### src/rtl/clk_div_n_if.sv
// Control and status bundle for the programmable clock divider.
// Valid/ready is not used: div_load is a one-cycle strobe qualifying div_in; en is a level.
interface clk_div_n_if #(
  parameter int WIDTH = 8
);
  logic             en;
  logic [WIDTH-1:0] div_in;
  logic             div_load;
  logic             clk_out;
  logic             tick;
  logic [WIDTH-1:0] div_active;
  logic             running;
  logic             state_dbg;

  modport master (
    output en, div_in, div_load,
    input  clk_out, tick, div_active, running, state_dbg
  );

  modport slave (
    input  en, div_in, div_load,
    output clk_out, tick, div_active, running, state_dbg
  );
endinterface

### src/rtl/clk_div_n.sv
// Divide-by-N clock generator with 50% duty for even and odd N, boundary-aligned
// divisor reload and clean stop; every output edge is launched from a flop.
module clk_div_n #(
  parameter int WIDTH       = 8,
  parameter int DEFAULT_DIV = 3
) (
  input  logic       clk,
  input  logic       reset,
  clk_div_n_if.slave bus
);
  typedef enum logic {
    IDLE = 1'b0,
    RUN  = 1'b1
  } state_e;

  localparam logic [WIDTH-1:0] DEF = WIDTH'(DEFAULT_DIV);
  localparam logic [WIDTH-1:0] ONE = WIDTH'(1);
  localparam logic [WIDTH-1:0] TWO = WIDTH'(2);

  state_e           state, state_n;
  logic [WIDTH-1:0] cnt, cnt_n;
  logic [WIDTH-1:0] div_act, div_act_n;
  logic [WIDTH-1:0] pend, pend_n;
  logic             pend_flag, pend_flag_n;
  logic             pos_q, pos_n;
  logic             neg_q;
  logic             tick_q, tick_n;
  logic             at_start;
  logic [WIDTH-1:0] div_use;
  logic [WIDTH-1:0] half;

  always_comb begin
    state_n     = state;
    cnt_n       = cnt;
    pend_n      = pend;
    pend_flag_n = pend_flag;
    pos_n       = 1'b0;
    tick_n      = 1'b0;
    at_start    = 1'b0;
    div_use     = div_act;
    half        = '0;

    unique case (state)
      IDLE: begin
        cnt_n = '0;
        if (bus.en) begin
          state_n  = RUN;
          at_start = 1'b1;
        end
      end
      RUN: begin
        if (cnt == div_act - ONE) begin
          at_start = 1'b1;
          cnt_n    = '0;
          if (!bus.en) state_n = IDLE;
        end else begin
          cnt_n = cnt + ONE;
        end
      end
    endcase

    // A pending divisor takes over at the edge that begins a period, so the
    // high-phase length of that very period already uses the new value.
    if (at_start && pend_flag) begin
      div_use     = pend;
      pend_flag_n = 1'b0;
    end
    div_act_n = div_use;
    half      = div_use >> 1;

    if (state_n == RUN) begin
      pos_n  = (cnt_n < half);
      tick_n = (cnt_n == '0);
    end

    // A load coinciding with a boundary is kept for the following boundary.
    if (bus.div_load) begin
      pend_n      = (bus.div_in < TWO) ? TWO : bus.div_in;
      pend_flag_n = 1'b1;
    end
  end

  always_ff @(posedge clk or negedge reset) begin
    if (!reset) begin
      state     <= IDLE;
      cnt       <= '0;
      div_act   <= DEF;
      pend      <= DEF;
      pend_flag <= 1'b0;
      pos_q     <= 1'b0;
      tick_q    <= 1'b0;
    end else begin
      state     <= state_n;
      cnt       <= cnt_n;
      div_act   <= div_act_n;
      pend      <= pend_n;
      pend_flag <= pend_flag_n;
      pos_q     <= pos_n;
      tick_q    <= tick_n;
    end
  end

  // Half-cycle extension of the high phase for odd divisors.
  always_ff @(negedge clk or negedge reset) begin
    if (!reset) neg_q <= 1'b0;
    else        neg_q <= pos_q;
  end

  assign bus.clk_out    = div_act[0] ? (pos_q | neg_q) : pos_q;
  assign bus.tick       = tick_q;
  assign bus.div_active = div_act;
  assign bus.running    = (state == RUN);
  assign bus.state_dbg  = state;
endmodule

### src/flat_wrapper.sv
// flat-port wrapper written by rule: the top's interface ports become plain ports
module clk_div_n_flat 
#(
  parameter int WIDTH       = 8,
  parameter int DEFAULT_DIV = 3
)
  (clk, reset, bus_en, bus_div_in, bus_div_load, bus_clk_out, bus_tick, bus_div_active, bus_running, bus_state_dbg);
  clk_div_n_if #(.WIDTH(WIDTH)) bus_i ();
  input  logic clk;
  input  logic reset;
  input wire logic [$bits(bus_i.en)-1:0] bus_en;
  input wire logic [$bits(bus_i.div_in)-1:0] bus_div_in;
  input wire logic [$bits(bus_i.div_load)-1:0] bus_div_load;
  output wire logic [$bits(bus_i.clk_out)-1:0] bus_clk_out;
  output wire logic [$bits(bus_i.tick)-1:0] bus_tick;
  output wire logic [$bits(bus_i.div_active)-1:0] bus_div_active;
  output wire logic [$bits(bus_i.running)-1:0] bus_running;
  output wire logic [$bits(bus_i.state_dbg)-1:0] bus_state_dbg;
  assign bus_i.en = bus_en;
  assign bus_i.div_in = bus_div_in;
  assign bus_i.div_load = bus_div_load;
  assign bus_clk_out = bus_i.clk_out;
  assign bus_tick = bus_i.tick;
  assign bus_div_active = bus_i.div_active;
  assign bus_running = bus_i.running;
  assign bus_state_dbg = bus_i.state_dbg;
  clk_div_n #(.WIDTH(WIDTH), .DEFAULT_DIV(DEFAULT_DIV)) u_core (.clk(clk), .reset(reset), .bus(bus_i));
endmodule
### config.mk
export PLATFORM = ihp-sg13g2
export DESIGN_NAME = clk_div_n_flat
export DESIGN_NICKNAME = d
export VERILOG_FILES = /design/src/rtl/clk_div_n_if.sv /design/src/rtl/clk_div_n.sv /design/src/flat_wrapper.sv
export SDC_FILE = /design/constraint.sdc
export NUM_CORES = 1
export LEC_CHECK = 0
export ABC_AREA = 1
export ABC_CLOCK_PERIOD_IN_PS = 1790
export BUFFER_PORTS_ARGS = -buffer_cell sg13g2_buf_4
export CAP_MARGIN = 20
export CELL_PAD_IN_SITES_DETAIL_PLACEMENT = 1
export CELL_PAD_IN_SITES_GLOBAL_PLACEMENT = 1
export CORE_UTILIZATION = 30
export DETAILED_ROUTE_END_ITERATION = 8
export GPL_TIMING_DRIVEN = 1
export MAX_ROUTING_LAYER = Metal4
export PLACE_DENSITY_LB_ADDON = 0.1
export SLEW_MARGIN = 10
export SYNTH_ARGS = -nofsm -noshare
export SYNTH_HDL_FRONTEND = slang
export SYNTH_SLANG_ARGS = --single-unit
### constraint.sdc
create_clock -name clk -period 1.79 [get_ports clk]
set_input_delay 0.358 -clock clk [delete_from_list [all_inputs] [get_ports clk]]
set_output_delay 0.358 -clock clk [all_outputs]
set_load 0.1 [all_outputs]
### ihp-sg13g2_excerpts/config.mk
# From ihp-sg13g2/config.mk (excerpt)
# A value set with ?= is a default, which the design's own settings replace.
export DONT_USE_CELLS += \
sg13g2_lgcp_1 \
sg13g2_sighold \
sg13g2_slgcp_1 \
sg13g2_dfrbp_2
export IO_PLACER_V ?= Metal2
export IO_PLACER_H ?= Metal3
export MIN_ROUTING_LAYER    ?= Metal2
export MAX_ROUTING_LAYER    ?= Metal5
### ihp-sg13g2_excerpts/tech.lef
# From ihp-sg13g2/lef/sg13g2_tech.lef (excerpt)
LAYER Metal1
  TYPE ROUTING ;
  DIRECTION HORIZONTAL ;
  PITCH 0.42 ;
  WIDTH 0.16 ;
END Metal1
LAYER Metal2
  TYPE ROUTING ;
  DIRECTION VERTICAL ;
  PITCH 0.48 ;
  WIDTH 0.20 ;
END Metal2
LAYER Metal3
  TYPE ROUTING ;
  DIRECTION HORIZONTAL ;
  PITCH 0.42 ;
  WIDTH 0.20 ;
END Metal3
LAYER Metal4
  TYPE ROUTING ;
  DIRECTION VERTICAL ;
  PITCH 0.48 ;
  WIDTH 0.20 ;
END Metal4
LAYER Metal5
  TYPE ROUTING ;
  DIRECTION HORIZONTAL ;
  PITCH 0.42 ;
  WIDTH 0.20 ;
END Metal5
# From ihp-sg13g2/lef/sg13g2_stdcell.lef (excerpt)
SITE CoreSite
  CLASS CORE ;
  SIZE 0.48 BY 3.78 ;
END CoreSite
### ihp-sg13g2_excerpts/setRC.tcl
# From ihp-sg13g2/setRC.tcl (excerpt)
# kohm/um and pF/um, for estimates until the routed wires are extracted.
set_layer_rc -layer Metal2 -resistance 2.53519E-03 -capacitance 1.69121E-04
set_layer_rc -layer Metal3 -resistance 1.54329E-03 -capacitance 1.82832E-04
set_layer_rc -layer Metal4 -resistance 6.31424E-04 -capacitance 1.66454E-04
set_layer_rc -layer Metal5 -resistance 6.84051E-04 -capacitance 8.57431E-05
set_wire_rc -signal -resistance 2.07259E-03 -capacitance 1.73072E-04
set_wire_rc -clock -resistance 2.48603E-03 -capacitance 1.44812E-04
### ihp-sg13g2_excerpts/cells.lib
/* Excerpt of the cell library that the flow read, with its values unchanged. Cells: for some kinds
   of gate, the type with the most instances after synthesis of the first run. Other cells,
   attributes and tables are omitted. */
/* ihp-sg13g2/lib/sg13g2_stdcell_typ_1p20V_25C.lib */
library (sg13g2_stdcell_typ_1p20V_25C) {
  delay_model : table_lookup;
  capacitive_load_unit (1,pf);
  leakage_power_unit : "1pW";
  time_unit : "1ns";
  voltage_unit : "1V";
  nom_temperature : 25;
  nom_voltage : 1.2;
  operating_conditions (sg13g2_stdcell_typ_1p20V_25C) {
    process : 1;
    temperature : 25;
    voltage : 1.2;
  }
  cell (sg13g2_dfrbpq_1) {
    area : 48.9888;
    cell_leakage_power : 510.516;
    pin (Q) {
      direction : "output";
      function : "IQ";
    }
    pin (CLK) {
      direction : "input";
      capacitance : 0.00276968;
      rise_capacitance : 0.00296935;
      fall_capacitance : 0.00253673;
    }
    pin (D) {
      direction : "input";
      capacitance : 0.00141962;
      rise_capacitance : 0.00140953;
      fall_capacitance : 0.00142972;
    }
    pin (RESET_B) {
      direction : "input";
      capacitance : 0.00508666;
      rise_capacitance : 0.00509659;
      fall_capacitance : 0.00507838;
    }
    ff (IQ,IQN) {
      clear : "RESET_B'";
      clocked_on : "CLK";
      next_state : "D";
    }
  }
  cell (sg13g2_inv_1) {
    area : 5.4432;
    cell_leakage_power : 63.0032;
    pin (Y) {
      direction : "output";
      function : "!(A)";
    }
    pin (A) {
      direction : "input";
      capacitance : 0.00286745;
      rise_capacitance : 0.0029192;
      fall_capacitance : 0.00281571;
    }
  }
  cell (sg13g2_nand2_1) {
    area : 7.2576;
    cell_leakage_power : 81.2456;
    pin (Y) {
      direction : "output";
      function : "!(A*B)";
    }
    pin (A) {
      direction : "input";
      capacitance : 0.00288593;
      rise_capacitance : 0.00292764;
      fall_capacitance : 0.00284422;
    }
    pin (B) {
      direction : "input";
      capacitance : 0.00297812;
      rise_capacitance : 0.00309603;
      fall_capacitance : 0.0028602;
    }
  }
  cell (sg13g2_nor2_1) {
    area : 7.2576;
    cell_leakage_power : 82.9235;
    pin (Y) {
      direction : "output";
      function : "!(A+B)";
    }
    pin (A) {
      direction : "input";
      capacitance : 0.00304068;
      rise_capacitance : 0.00301218;
      fall_capacitance : 0.00306918;
    }
    pin (B) {
      direction : "input";
      capacitance : 0.00291906;
      rise_capacitance : 0.00299277;
      fall_capacitance : 0.00284534;
    }
  }
}
**After elaboration in Yosys (flattened, before gate mapping)**

Cells that the tools add are included.

- Magnitude comparators: 2
- Add/sub/neg operators: 2
- Eq/ne operators: 1
- Reductions and logical operators: 3
- Muxes and demuxes: 14
- Bitwise gates (word level): 2

Operator list:

| cell | number |
|---|---|
| 8-bit two-way mux | 3 |
| 8-bit case mux with 2 select lines | 1 |
| 8-bit by 1-bit adder with 8-bit output, second input constant | 1 |
| 8-bit equality test | 1 |
| 8-bit logical NOT | 1 |
| 8-bit by 2-bit < comparator with 1-bit output, second input constant | 1 |
| 8-bit by 7-bit < comparator with 1-bit output | 1 |
| 1-bit two-way mux | 8 |
| 8-bit by 1-bit subtractor with 8-bit output, second input constant | 1 |
| 1-bit case mux with 2 select lines | 2 |
| 2-bit nonzero test | 1 |
| 1-bit logical AND | 1 |
| 1-bit NOT | 1 |
| 1-bit bitwise OR | 1 |

- Input bits: 12
- Flip-flop bits (word level): 29
- Logic and storage cells: 33
- Output and inout bits: 12

**Longest topological paths before layout**

Gate-level depths: netlist of the first run.

- Depth in word-level cells: 8
- Gate-level depth with buffers: 21
- Mapped depth without buffers: 21

**The excerpt's cells in the synthesized netlist of the first run**

Instances and area:

| library cell | number | total area (um^2) |
|---|---|---|
| nand2_1 | 44 | 319.3 |
| inv_1 | 39 | 212.3 |
| dfrbpq_1 | 29 | 1420.7 |
| nor2_1 | 23 | 166.9 |
| other types (22) | 68 | 718.4 |
| all cells | 203 | 2837.6 |

==> summary.md, run 1 <==
| Metric | Value |
|---|---|
| CTS Buffer Depth | `2` |
| Die X-Extent | `132 um` |
| DRT iter0 DRCs | `between 40 and 50` |
| Max-fanout violation count | `0` |
| Syn Std Cell Area | `between 2000 and 3000 sq um` |
| Tap cell count | `0` |
| Pwr/cell area | `between 300 and 400 nW/um^2` |
| Maximum VDD drop | `just over 3000 uV` |
| HP Start | `u_core.pend[3]$_DFFE_PN0P_` |
| Max_slew headroom | `0.899` |
| Initial antenna violation count | `0` |
| Synth Net Count | `215` |
| Number of synthesized register bits | `29` |
| Wire length on Metal2 | `roughly 3.3 mm` |
| Setup TNS | `-0.0865 ns` |
| Nets | `about 280` |
| Top-Level Pins | `24` |
| Crit-path max FO | `1` |
| Metal3 WL | `2.91 mm` |
| Final GP Congestion | `around 0.60` |
| Cell count after synthesis | `203` |
| Worst setup path category | `flop to primary output` |
| Worst hold path type | `flop to flop` |
| Area leader, netlist | `dfrbpq_1` |
| First-pass GRT wire length | `10.2 mm` |
| Chip height | `roughly 130 um` |
| Synth warn | `1` |
| Clk slew on worst S/H paths | `roughly 0.040 ns` |
| Status | `complete, but fails checks` |
| Post-Place Worst Slack | `-0.0864 ns` |
| Fin cells | `roughly 270` |
| Root Buffer | `buf_4` |
| Share of layout cells above drive strength 1 | `0.210` |
| FF-to-FF setup slack | `around 0.02 ns` |
| Hpwl dp | `~5 mm` |
| Pin count of the biggest net entering global routing | `9` |
| Cell area after layout | `3590 sq um` |
| Commonest cells post-synth | `nand2_1, inv_1, dfrbpq_1` |
| Final setup margin | `-0.0865 ns` |
| Hold Path End | `u_core.pend[3]$_DFFE_PN0P_` |
| Final routed DRC violation total | `0` |
| Clock buffer count from CTS | `9` |
| Synth top area share | `0.501` |
| Port bufs | `23` |
| Most common cell in the synthesized netlist | `nand2_1` |
| Worst-margin pin slew | `0.253 ns` |
| Worst r2r src | `u_core.bus.div_active[0]$_DFFE_PN1P_` |
| CTS tree | `done` |
| Worst skew pair latency | `0.23 ns` |
| Cell area after placement | `~3300 sq um` |
| Vias | `between 1k and 1.5k` |
| Final WL | `6.26 mm` |
| DRT antenna net count | `0` |
| Total of max-cap violations | `0` |
| Drt wl/cell | `between 20 and 25 um` |
| Htree depth | `3` |
| Top FF cell, synth | `dfrbpq_1` |
| P_leak | `approximately 340 nW` |
| R2R Path End | `u_core.pos_q$_DFF_PN0_` |
| Post-synth cell types | `26` |
| Number of global-route vias before repair | `roughly 1.6k` |
| DR vias/cell | `roughly 5.3` |
| Area growth from synthesis to final layout | `26.6%` |
| Total power | `about 0.0013 W` |
| Seq/Total Area, Yosys | `0.501` |
| Max Clock Skew | `0.00997 ns` |
| Number of placement rows | `25` |
| Hold bufs inserted after CTS | `0` |
| Max Slew Vio Count | `0` |
| Final number of hold-violating endpoints | `0` |
| Ant diodes | `0` |
| Hold path depth | `2` |
| Startpoint Class | `flop` |
| CP Data Required Time | `1.43 ns` |
| Total track usage | `0.0759` |
| Reg2Reg Depth | `17` |
| Synth Area per Inst | `between 10 and 15 sq um` |
| Count of clock tree sinks | `29` |
| Starting Density | `0.310` |
| Crit end category | `primary output` |
| Gr ovfl total | `0` |
| Core box area | `just over 9000 sq um` |
| DRT Pass-1 Iters | `4` |
| Metal4 routed WL | `23 um` |
| Die area | `around 17000 sq um` |
| Top post-synthesis cells by area | `dfrbpq_1, nand2_1, inv_1` |
| Data arrival, critical path | `1.52 ns` |
| Failing checks | `negative setup slack` |
| Final setup viols | `1` |
| Cells after DPL | `240` |
| RSZ-0062 raised after global routing | `true` |
==> worst max path at each step <==
stage | slack (ns) | start | end | depth (start not counted)
2_1_floorplan | 0.006 | u_core.bus.div_active[4]$_DFF_PN0_ | u_core.pos_q$_DFF_PN0_ | 19
3_3_place_gp | -0.02 | u_core.bus.div_active[1]$_DFF_PN1_ | u_core.pos_q$_DFF_PN0_ | 17
3_5_place_dp | -0.09 | u_core.bus.div_active[1]$_DFF_PN1_ | u_core.pos_q$_DFF_PN0_ | 16
4_1_cts | -0.10 | u_core.neg_q$_DFF_NN0_ | bus_clk_out | 2
5_1_grt | -0.14 | u_core.bus.div_active[1]$_DFF_PN1_ | u_core.pos_q$_DFF_PN0_ | 19
6_report | -0.09 | u_core.neg_q$_DFF_NN0_ | bus_clk_out | 2
==> where the power goes <==
part	switching (W)	internal (W)	total, W
sequential	0.00000301	0.000865	0.000868
clock	0.000179	0.000209	0.000389
combinational	0.0000232	0.0000192	0.0000425
==> cells by family (layout without fill, tap and decap cells) <==
family                 after synthesis  in the layout  share of synthesized area
AO/OA/AOI/OAI                       21             21                     0.0735
buffers and inverters               43            107                     0.0902
multiplexers                         1              1                    0.00639
XOR/XNOR                             5              5                     0.0256
flip-flops                          29             29                      0.501
AND/OR/NAND/NOR                    104            104                      0.304
==> worst max-delay path, stage by stage, from the launching register on <==
cell,delay (ns)
dfrbpq_1,0.16
a21o_1,0.13
buf_8,0.11
==> stage by stage <==
| step | utilization | hold WS (ns) |
|---|---|---|
| global placement | 0.357 | 0.287 |
| CTS | 0.387 | 0.280 |
| global route | 0.392 | 0.271 |
| detailed placement | 0.357 | 0.295 |
| floorplan | - | 0.267 |
| finish | 0.392 | 0.298 |
==> layer usage <==
layer / track usage / share of wire / vias up
Metal1: - / - / 782
Metal2: 0.133 / 0.53 / 622
Metal3: 0.0903 / 0.47 / 10
Metal4: 0 / 0.0037 / 0
Metal5: - / 0 / -
==> layout make-up <==
| type | count | area [sq um] |
|---|---|---|
| flip-flops and latches | 29 | 1430 |
| multi-input cells | 131 | 1190 |
| clock buffers | 12 | 152 |
| repair buffers | 53 | 590 |
| inverters | 38 | 207 |
| clock inverters | 4 | 21.8 |
| fillers | 680 | 5570 |
==> timing repair <==
item | CTS | global route
resized for setup | 8 | 3
setup buffers | 9 | 4
pin swaps | 5 | 6
endpoints found under the setup margin | 2 | 4
==> layout by cell type, fill, tap and decap left out, types with 2 or more instances in the layout <==
cell	netlist	layout
o21ai_1	11	11
buf_2	0	3
xor2_1	2	2
nor2_2	1	3
buf_1	2	28
dfrbpq_1	29	25
nor2_1	23	21
dfrbpq_2	0	4
nand4_1	2	2
nor3_1	7	6
nand2_1	44	42
a21oi_1	4	4
buf_8	0	2
nand3b_1	2	2
nor3_2	1	2
xnor2_1	3	3
inv_1	39	42
nand2b_1	2	2
a21o_1	2	2
buf_4	2	32
a22oi_1	3	3
nand3_1	12	12
nand2_2	5	7
==> registers in the layout, summed over array words and instances (netlist names) <==
name and count:
u_core.bus.running 1, u_core.bus.div_active 8, u_core.pos_q 1, u_core.cnt 8, u_core.neg_q 1, u_core.pend_flag 1, u_core.bus.tick 1, u_core.pend 8
Note: power is estimated with default switching activity, not from simulation.
==> inputs of run 2 (changes only) <==
- SETUP_SLACK_MARGIN: not set -> 0.05
==> summary.md, run 2 (same netlist as run 1, synthesis figures left out) <==
| Metric | Value |
|---|---|
| Status | `complete, but fails checks` |
| Failing checks | `negative setup slack` |
| Total track usage | `0.0731 (-0.00283)` |
| CTS Buffer Depth | `2 (unchanged)` |
| Final WL | `6.35 mm (+1.5%)` |
| DRT antenna net count | `0 (unchanged)` |
| Ant diodes | `0 (unchanged)` |
| Final GP Congestion | `0.600 (+0.64%)` |
| DRT iter0 DRCs | `32 (-35%)` |
| Maximum VDD drop | `1630 uV (-46%)` |
| Max_slew headroom | `0.902 (+0.00346)` |
| Final routed DRC violation total | `0 (unchanged)` |
| Pwr/cell area | `341 nW/um^2 (-5.7%)` |
| Tap cell count | `0 (unchanged)` |
| Number of global-route vias before repair | `1603 (+0.63%)` |
| Drt wl/cell | `23.0 um (-1.8%)` |
| Area of the multi-input gates | `1240 sq um (+4.1%)` |
| Area growth from synthesis to final layout | `32.7%` |
| CTS tree | `done` |
| Crit path from | `u_core.neg_q$_DFF_NN0_` |
| First-pass GRT wire length | `10.0 mm (-1.5%)` |
| Reg area | `1430 sq um (+0.13%)` |
| Gr ovfl total | `0 (unchanged)` |
| Number of placement rows | `25 (unchanged)` |
| Max Slew Vio Count | `0 (unchanged)` |
| Die area | `17500 sq um (unchanged)` |
| Max-fanout violation count | `0 (unchanged)` |
| Chip height | `132 um (unchanged)` |
| Sw Share | `0.153 (-0.00482)` |
| Worst skew pair latency | `0.22 ns (about the same)` |
| Crit-path max FO | `1 (unchanged)` |
| Filler Cells Inserted | `682 (+0.29%)` |
| Core box area | `9160 sq um (unchanged)` |
| Vias | `1448 (+2.4%)` |
| Final number of hold-violating endpoints | `0 (unchanged)` |
| P_leak | `330 nW (-2.8%)` |
| Hpwl dp | `5.03 mm (+0.72%)` |
| FF-to-FF setup slack | `-0.04 ns (-0.06 ns)` |
| Starting Density | `0.310 (unchanged)` |
| Clock power share | `0.291 (-0.008)` |
| Nets | `285 (+3.6%)` |
| Max Clock Skew | `0.00596 ns (-0.00401 ns)` |
| Worst hold path type | `flop to flop` |
| Clock buffer count from CTS | `9 (unchanged)` |
| CP Data Required Time | `1.43 ns (about the same)` |
| RSZ-0062 raised after global routing | `true` |
| Htree depth | `3 (unchanged)` |
| Switching power | `0.000197 W (-4.1%)` |
| DRT Pass-1 Iters | `4 (unchanged)` |
| Seq pwr share | `0.676 (+0.008)` |
| DR vias/cell | `5.25 (-0.93%)` |
| Worst-margin pin slew | `0.245 ns (-0.00868 ns)` |
| Top-Level Pins | `24 (unchanged)` |
| Commonest non-fill, non-tap cell in the layout | `inv_1` |
| R2R Path End | `u_core.pos_q$_DFF_PN0_` |
| Crit end category | `primary output` |
| Reg2Reg Depth | `16 (-1)` |
| HP Start | `u_core.pend[1]$_DFFE_PN1P_` |
| Total of max-cap violations | `0 (unchanged)` |
| Hold bufs inserted after CTS | `0 (unchanged)` |
| Die X-Extent | `132 um (unchanged)` |
| Worst r2r src | `u_core.bus.div_active[0]$_DFFE_PN1P_` |
| Final setup viols | `2 (+1)` |
| Count of clock tree sinks | `29 (unchanged)` |
| Final hold slack | `0.297 ns (-0.000485 ns)` |
| Startpoint Class | `flop` |
| Data arrival, critical path | `1.52 ns (about the same)` |
| Combinational Power Share | `0.033 (about the same)` |
| Port bufs | `23 (unchanged)` |
| Hold path depth | `2 (unchanged)` |
| Root Buffer | `buf_4` |
| Most frequent cells in the layout | `inv_1, nand2_1, buf_1` |
| Worst setup path category | `flop to primary output` |
| Utilization after layout | `0.411 (+0.0190)` |
| Hold Path End | `u_core.pend[1]$_DFFE_PN1P_` |
| Clk slew on worst S/H paths | `0.04 ns (about the same)` |
| Int Power | `0.00109 W (-0.56%)` |
| Final setup margin | `-0.0871 ns (-0.000670 ns)` |
| Pin count of the biggest net entering global routing | `9 (unchanged)` |
| Initial antenna violation count | `0 (unchanged)` |
| Share of layout cells above drive strength 1 | `0.254 (+0.0439)` |
run 2: how the worst max path moves through the flow:
| stage | endpoint | slack (ns) | depth (start not counted) |
|---|---|---|---|
| after floorplan | u_core.pos_q$_DFF_PN0_ | 0.09 | 15 |
| after global placement | u_core.pos_q$_DFF_PN0_ | -0.05 | 16 |
| after detailed placement | u_core.pos_q$_DFF_PN0_ | -0.13 | 16 |
| after CTS | bus_clk_out | -0.10 | 2 |
| after global routing | u_core.pos_q$_DFF_PN0_ | -0.19 | 17 |
| final | bus_clk_out | -0.09 | 2 |
run 2: timing repair:
item,4_1_cts,5_1_grt
cloned,0,0
gates resized for setup,4,21
setup buffers,0,19
setup endpoints to repair,3,7
pin swaps,2,18
run 2: stage by stage:
step | setup slack (ns) | TNS, ns | total power, W | area (sq um) | std cells
after global routing | -0.192 | -0.346 | 0.00133 | 3770 | 276
after detailed placement | -0.133 | -0.133 | 0.000925 | 3310 | 243
final | -0.0871 | -0.122 | 0.00128 | 3770 | 276
after CTS | -0.104 | -0.117 | 0.00130 | 3520 | 257
after floorplan | 0.0924 | 0 | 0.000894 | 2840 | 203
after global placement | -0.0505 | -0.0505 | 0.000924 | 3310 | 243
run 2: area by class of cell:
type,instances,share of cell area
sequential,29,0.380
clock inverter,4,0.00578
inverter,38,0.0564
timing repair buffer,63,0.190
clock buffer,11,0.0385
multi-input combinational,131,0.330
run 2: power by group through the flow:
stage / Sequential (W) / Combinational [W] / Clock [W]
2_1_floorplan: 0.000877 / 0.0000136 / 0.00000417
3_3_place_gp: 0.000877 / 0.0000426 / 0.00000417
3_5_place_dp: 0.000877 / 0.0000436 / 0.00000417
4_1_cts: 0.000868 / 0.0000438 / 0.000384
5_1_grt: 0.000869 / 0.0000481 / 0.000417
6_report: 0.000869 / 0.0000422 / 0.000374
run 2: worst max-delay path, cell delays in order, from the launching register on:
cell	delay [ns]
dfrbpq_1	0.16
a21o_2	0.15
buf_16	0.10
run 2: metal layers:
| layer | up-vias | global-route usage | wire length [um] |
|---|---|---|---|
| Metal5 | - | - | 0 |
| Metal3 | 6 | 0.0871 | 2890 |
| Metal4 | 0 | 0 | 36 |
| Metal2 | 642 | 0.128 | 3430 |
| Metal1 | 800 | - | - |
==> inputs of run 3 (changes only) <==
- CTS_BUF_LIST: not set -> sg13g2_buf_8
==> summary.md, run 3 (same netlist as run 1, synthesis figures left out) <==
| Metric | Value |
|---|---|
| Status | `complete, but fails checks` |
| Failing checks | `negative setup slack` |
| Crit-path max FO | `1 (unchanged)` |
| Number of global-route vias before repair | `1581 (-1.4%)` |
| Total track usage | `0.0735 (+0.000404)` |
| Die X-Extent | `132 um (unchanged)` |
| Max Slew Vio Count | `0 (unchanged)` |
| CP max-delay cell | `dfrbpq_1` |
| DRT Pass-1 Iters | `3 (-1)` |
| Final number of hold-violating endpoints | `0 (unchanged)` |
| RSZ-0062 raised after global routing | `true` |
| Top-Level Pins | `24 (unchanged)` |
| Final WL | `6.27 mm (-1.3%)` |
| CP top delay family | `flip-flops` |
| Cells after DPL | `243 (unchanged)` |
| Crit end category | `primary output` |
| Worst skew pair latency | `0.20 ns (-0.02 ns)` |
| Initial antenna violation count | `0 (unchanged)` |
| Htree depth | `3 (unchanged)` |
| Final routed DRC violation total | `0 (unchanged)` |
| DRT iter0 DRCs | `40 (+25%)` |
| Worst hold path type | `flop to flop` |
| Max Clock Skew | `0.0377 ns (+0.0318 ns)` |
| Fin cells | `275 (-0.36%)` |
| Count of clock tree sinks | `29 (unchanged)` |
| Vias | `1431 (-1.2%)` |
| Tap cell count | `0 (unchanged)` |
| Critical path, cell by cell | `a21o_2 -> buf_16` |
| Nets | `284 (-0.35%)` |
| Share of layout cells above drive strength 1 | `0.233 (-0.0209)` |
| CP Data Required Time | `1.43 ns (about the same)` |
| Buffers and inverters on the worst path | `1 (unchanged)` |
| CTS Buffer Depth | `2 (unchanged)` |
| Drt wl/cell | `22.8 um (-0.95%)` |
| Final GP Congestion | `0.600 (unchanged)` |
| Max_slew headroom | `0.904 (+0.00136)` |
| FF-to-FF setup slack | `-0.01 ns (+0.03 ns)` |
| Data arrival, critical path | `1.51 ns (about the same)` |
| Starting Density | `0.310 (unchanged)` |
| Clock buffer count from CTS | `9 (unchanged)` |
| CTS tree | `done` |
| Pin count of the biggest net entering global routing | `9 (unchanged)` |
| Chip height | `132 um (unchanged)` |
| First-pass GRT wire length | `9.96 mm (-0.65%)` |
| Maximum VDD drop | `3480 uV (+110%)` |
| Slowest cell delay on critical path | `0.16 ns (about the same)` |
| Total of max-cap violations | `0 (unchanged)` |
| Hpwl dp | `5.03 mm (unchanged)` |
| Worst-margin pin slew | `0.241 ns (-0.00341 ns)` |
| Final setup viols | `2 (unchanged)` |
| Die area | `17500 sq um (unchanged)` |
| Port bufs | `23 (unchanged)` |
| Core box area | `9160 sq um (unchanged)` |
| Pwr/cell area | `393 nW/um^2 (+15%)` |
| Ant diodes | `0 (unchanged)` |
| Root Buffer | `buf_8` |
| Max-fanout violation count | `0 (unchanged)` |
| Number of placement rows | `25 (unchanged)` |
| Most frequent cells in the layout | `nand2_1, inv_1, buf_1` |
| DR vias/cell | `5.20 (-0.81%)` |
| Area growth from synthesis to final layout | `34.0%` |
| Worst setup path category | `flop to primary output` |
| P_leak | `330 nW (about the same)` |
| DRT antenna net count | `0 (unchanged)` |
| Final hold slack | `0.291 ns (-0.00588 ns)` |
| Clk slew on worst S/H paths | `0.03 ns (about the same)` |
| Final setup margin | `-0.0739 ns (+0.0133 ns)` |
| Commonest non-fill, non-tap cell in the layout | `nand2_1` |
| Gr ovfl total | `0 (unchanged)` |
| Startpoint Class | `flop` |
| Utilization after layout | `0.415 (+0.00376)` |
==> run 3: repair_timing <==
item,in CTS,in global routing
setup endpoints to repair,3,7
pin swaps,2,19
gates resized for setup,4,15
hold buffers,0,0
setup buffers,0,18
==> run 3: layout make-up <==
type	count	area, sq um
Timing Repair Buffer	62	699
Clock inverter	6	32.7
Sequential cell	29	1430
Inverter	38	212
Multi-Input combinational cell	131	1220
Clock buffer	9	212
Fill cell	678	5360
==> run 3: power breakdown <==
group / total, W / internal (W) / switching [W]
registers: 0.000871 / 0.000868 / 0.00000306
clock network: 0.000582 / 0.000378 / 0.000204
logic: 0.0000422 / 0.0000192 / 0.0000229
==> run 3: path summary, 6_finish.rpt <==
| check | start | endpoint | cells past startpoint |
|---|---|---|---|
| max | u_core.neg_q$_DFF_NN0_ | bus_clk_out | 2 |
| min | u_core.pend[1]$_DFFE_PN1P_ | u_core.pend[1]$_DFFE_PN1P_ | 2 |
| max reg2reg | u_core.bus.div_active[0]$_DFFE_PN1P_ | u_core.pos_q$_DFF_PN0_ | 16 |
| min reg2reg | u_core.pend[1]$_DFFE_PN1P_ | u_core.pend[1]$_DFFE_PN1P_ | 2 |
| max in group asynchronous | reset | u_core.neg_q$_DFF_NN0_ | 1 |
| min in group asynchronous | reset | u_core.pend[1]$_DFFE_PN1P_ | 2 |
==> run 3: tightest hold or removal path, stage by stage, from the launching register on <==
cell and delay [ns]:
dfrbpq_1 0.18, nand2_1 0.04, o21ai_1 0.04
==> run 3: stage by stage <==
stage,TNS [ns],cell area (sq um),total power (W),setup WS [ns]
2_1_floorplan,0,2840,0.000894,0.0924
3_3_place_gp,-0.0505,3310,0.000924,-0.0505
3_5_place_dp,-0.133,3310,0.000925,-0.133
4_1_cts,-0.0970,3600,0.00151,-0.0874
5_1_grt,-0.334,3800,0.00155,-0.157
6_report,-0.0826,3800,0.00149,-0.0739
==> run 3: per-layer routing <==
layer   wire (um)  share of wire  GRT usage  up-vias
Metal1          -              -          -      798
Metal2       3400           0.54      0.130      631
Metal3       2870           0.46     0.0865        2
Metal4          2        0.00032          0        0
Metal5          0              0          -        -
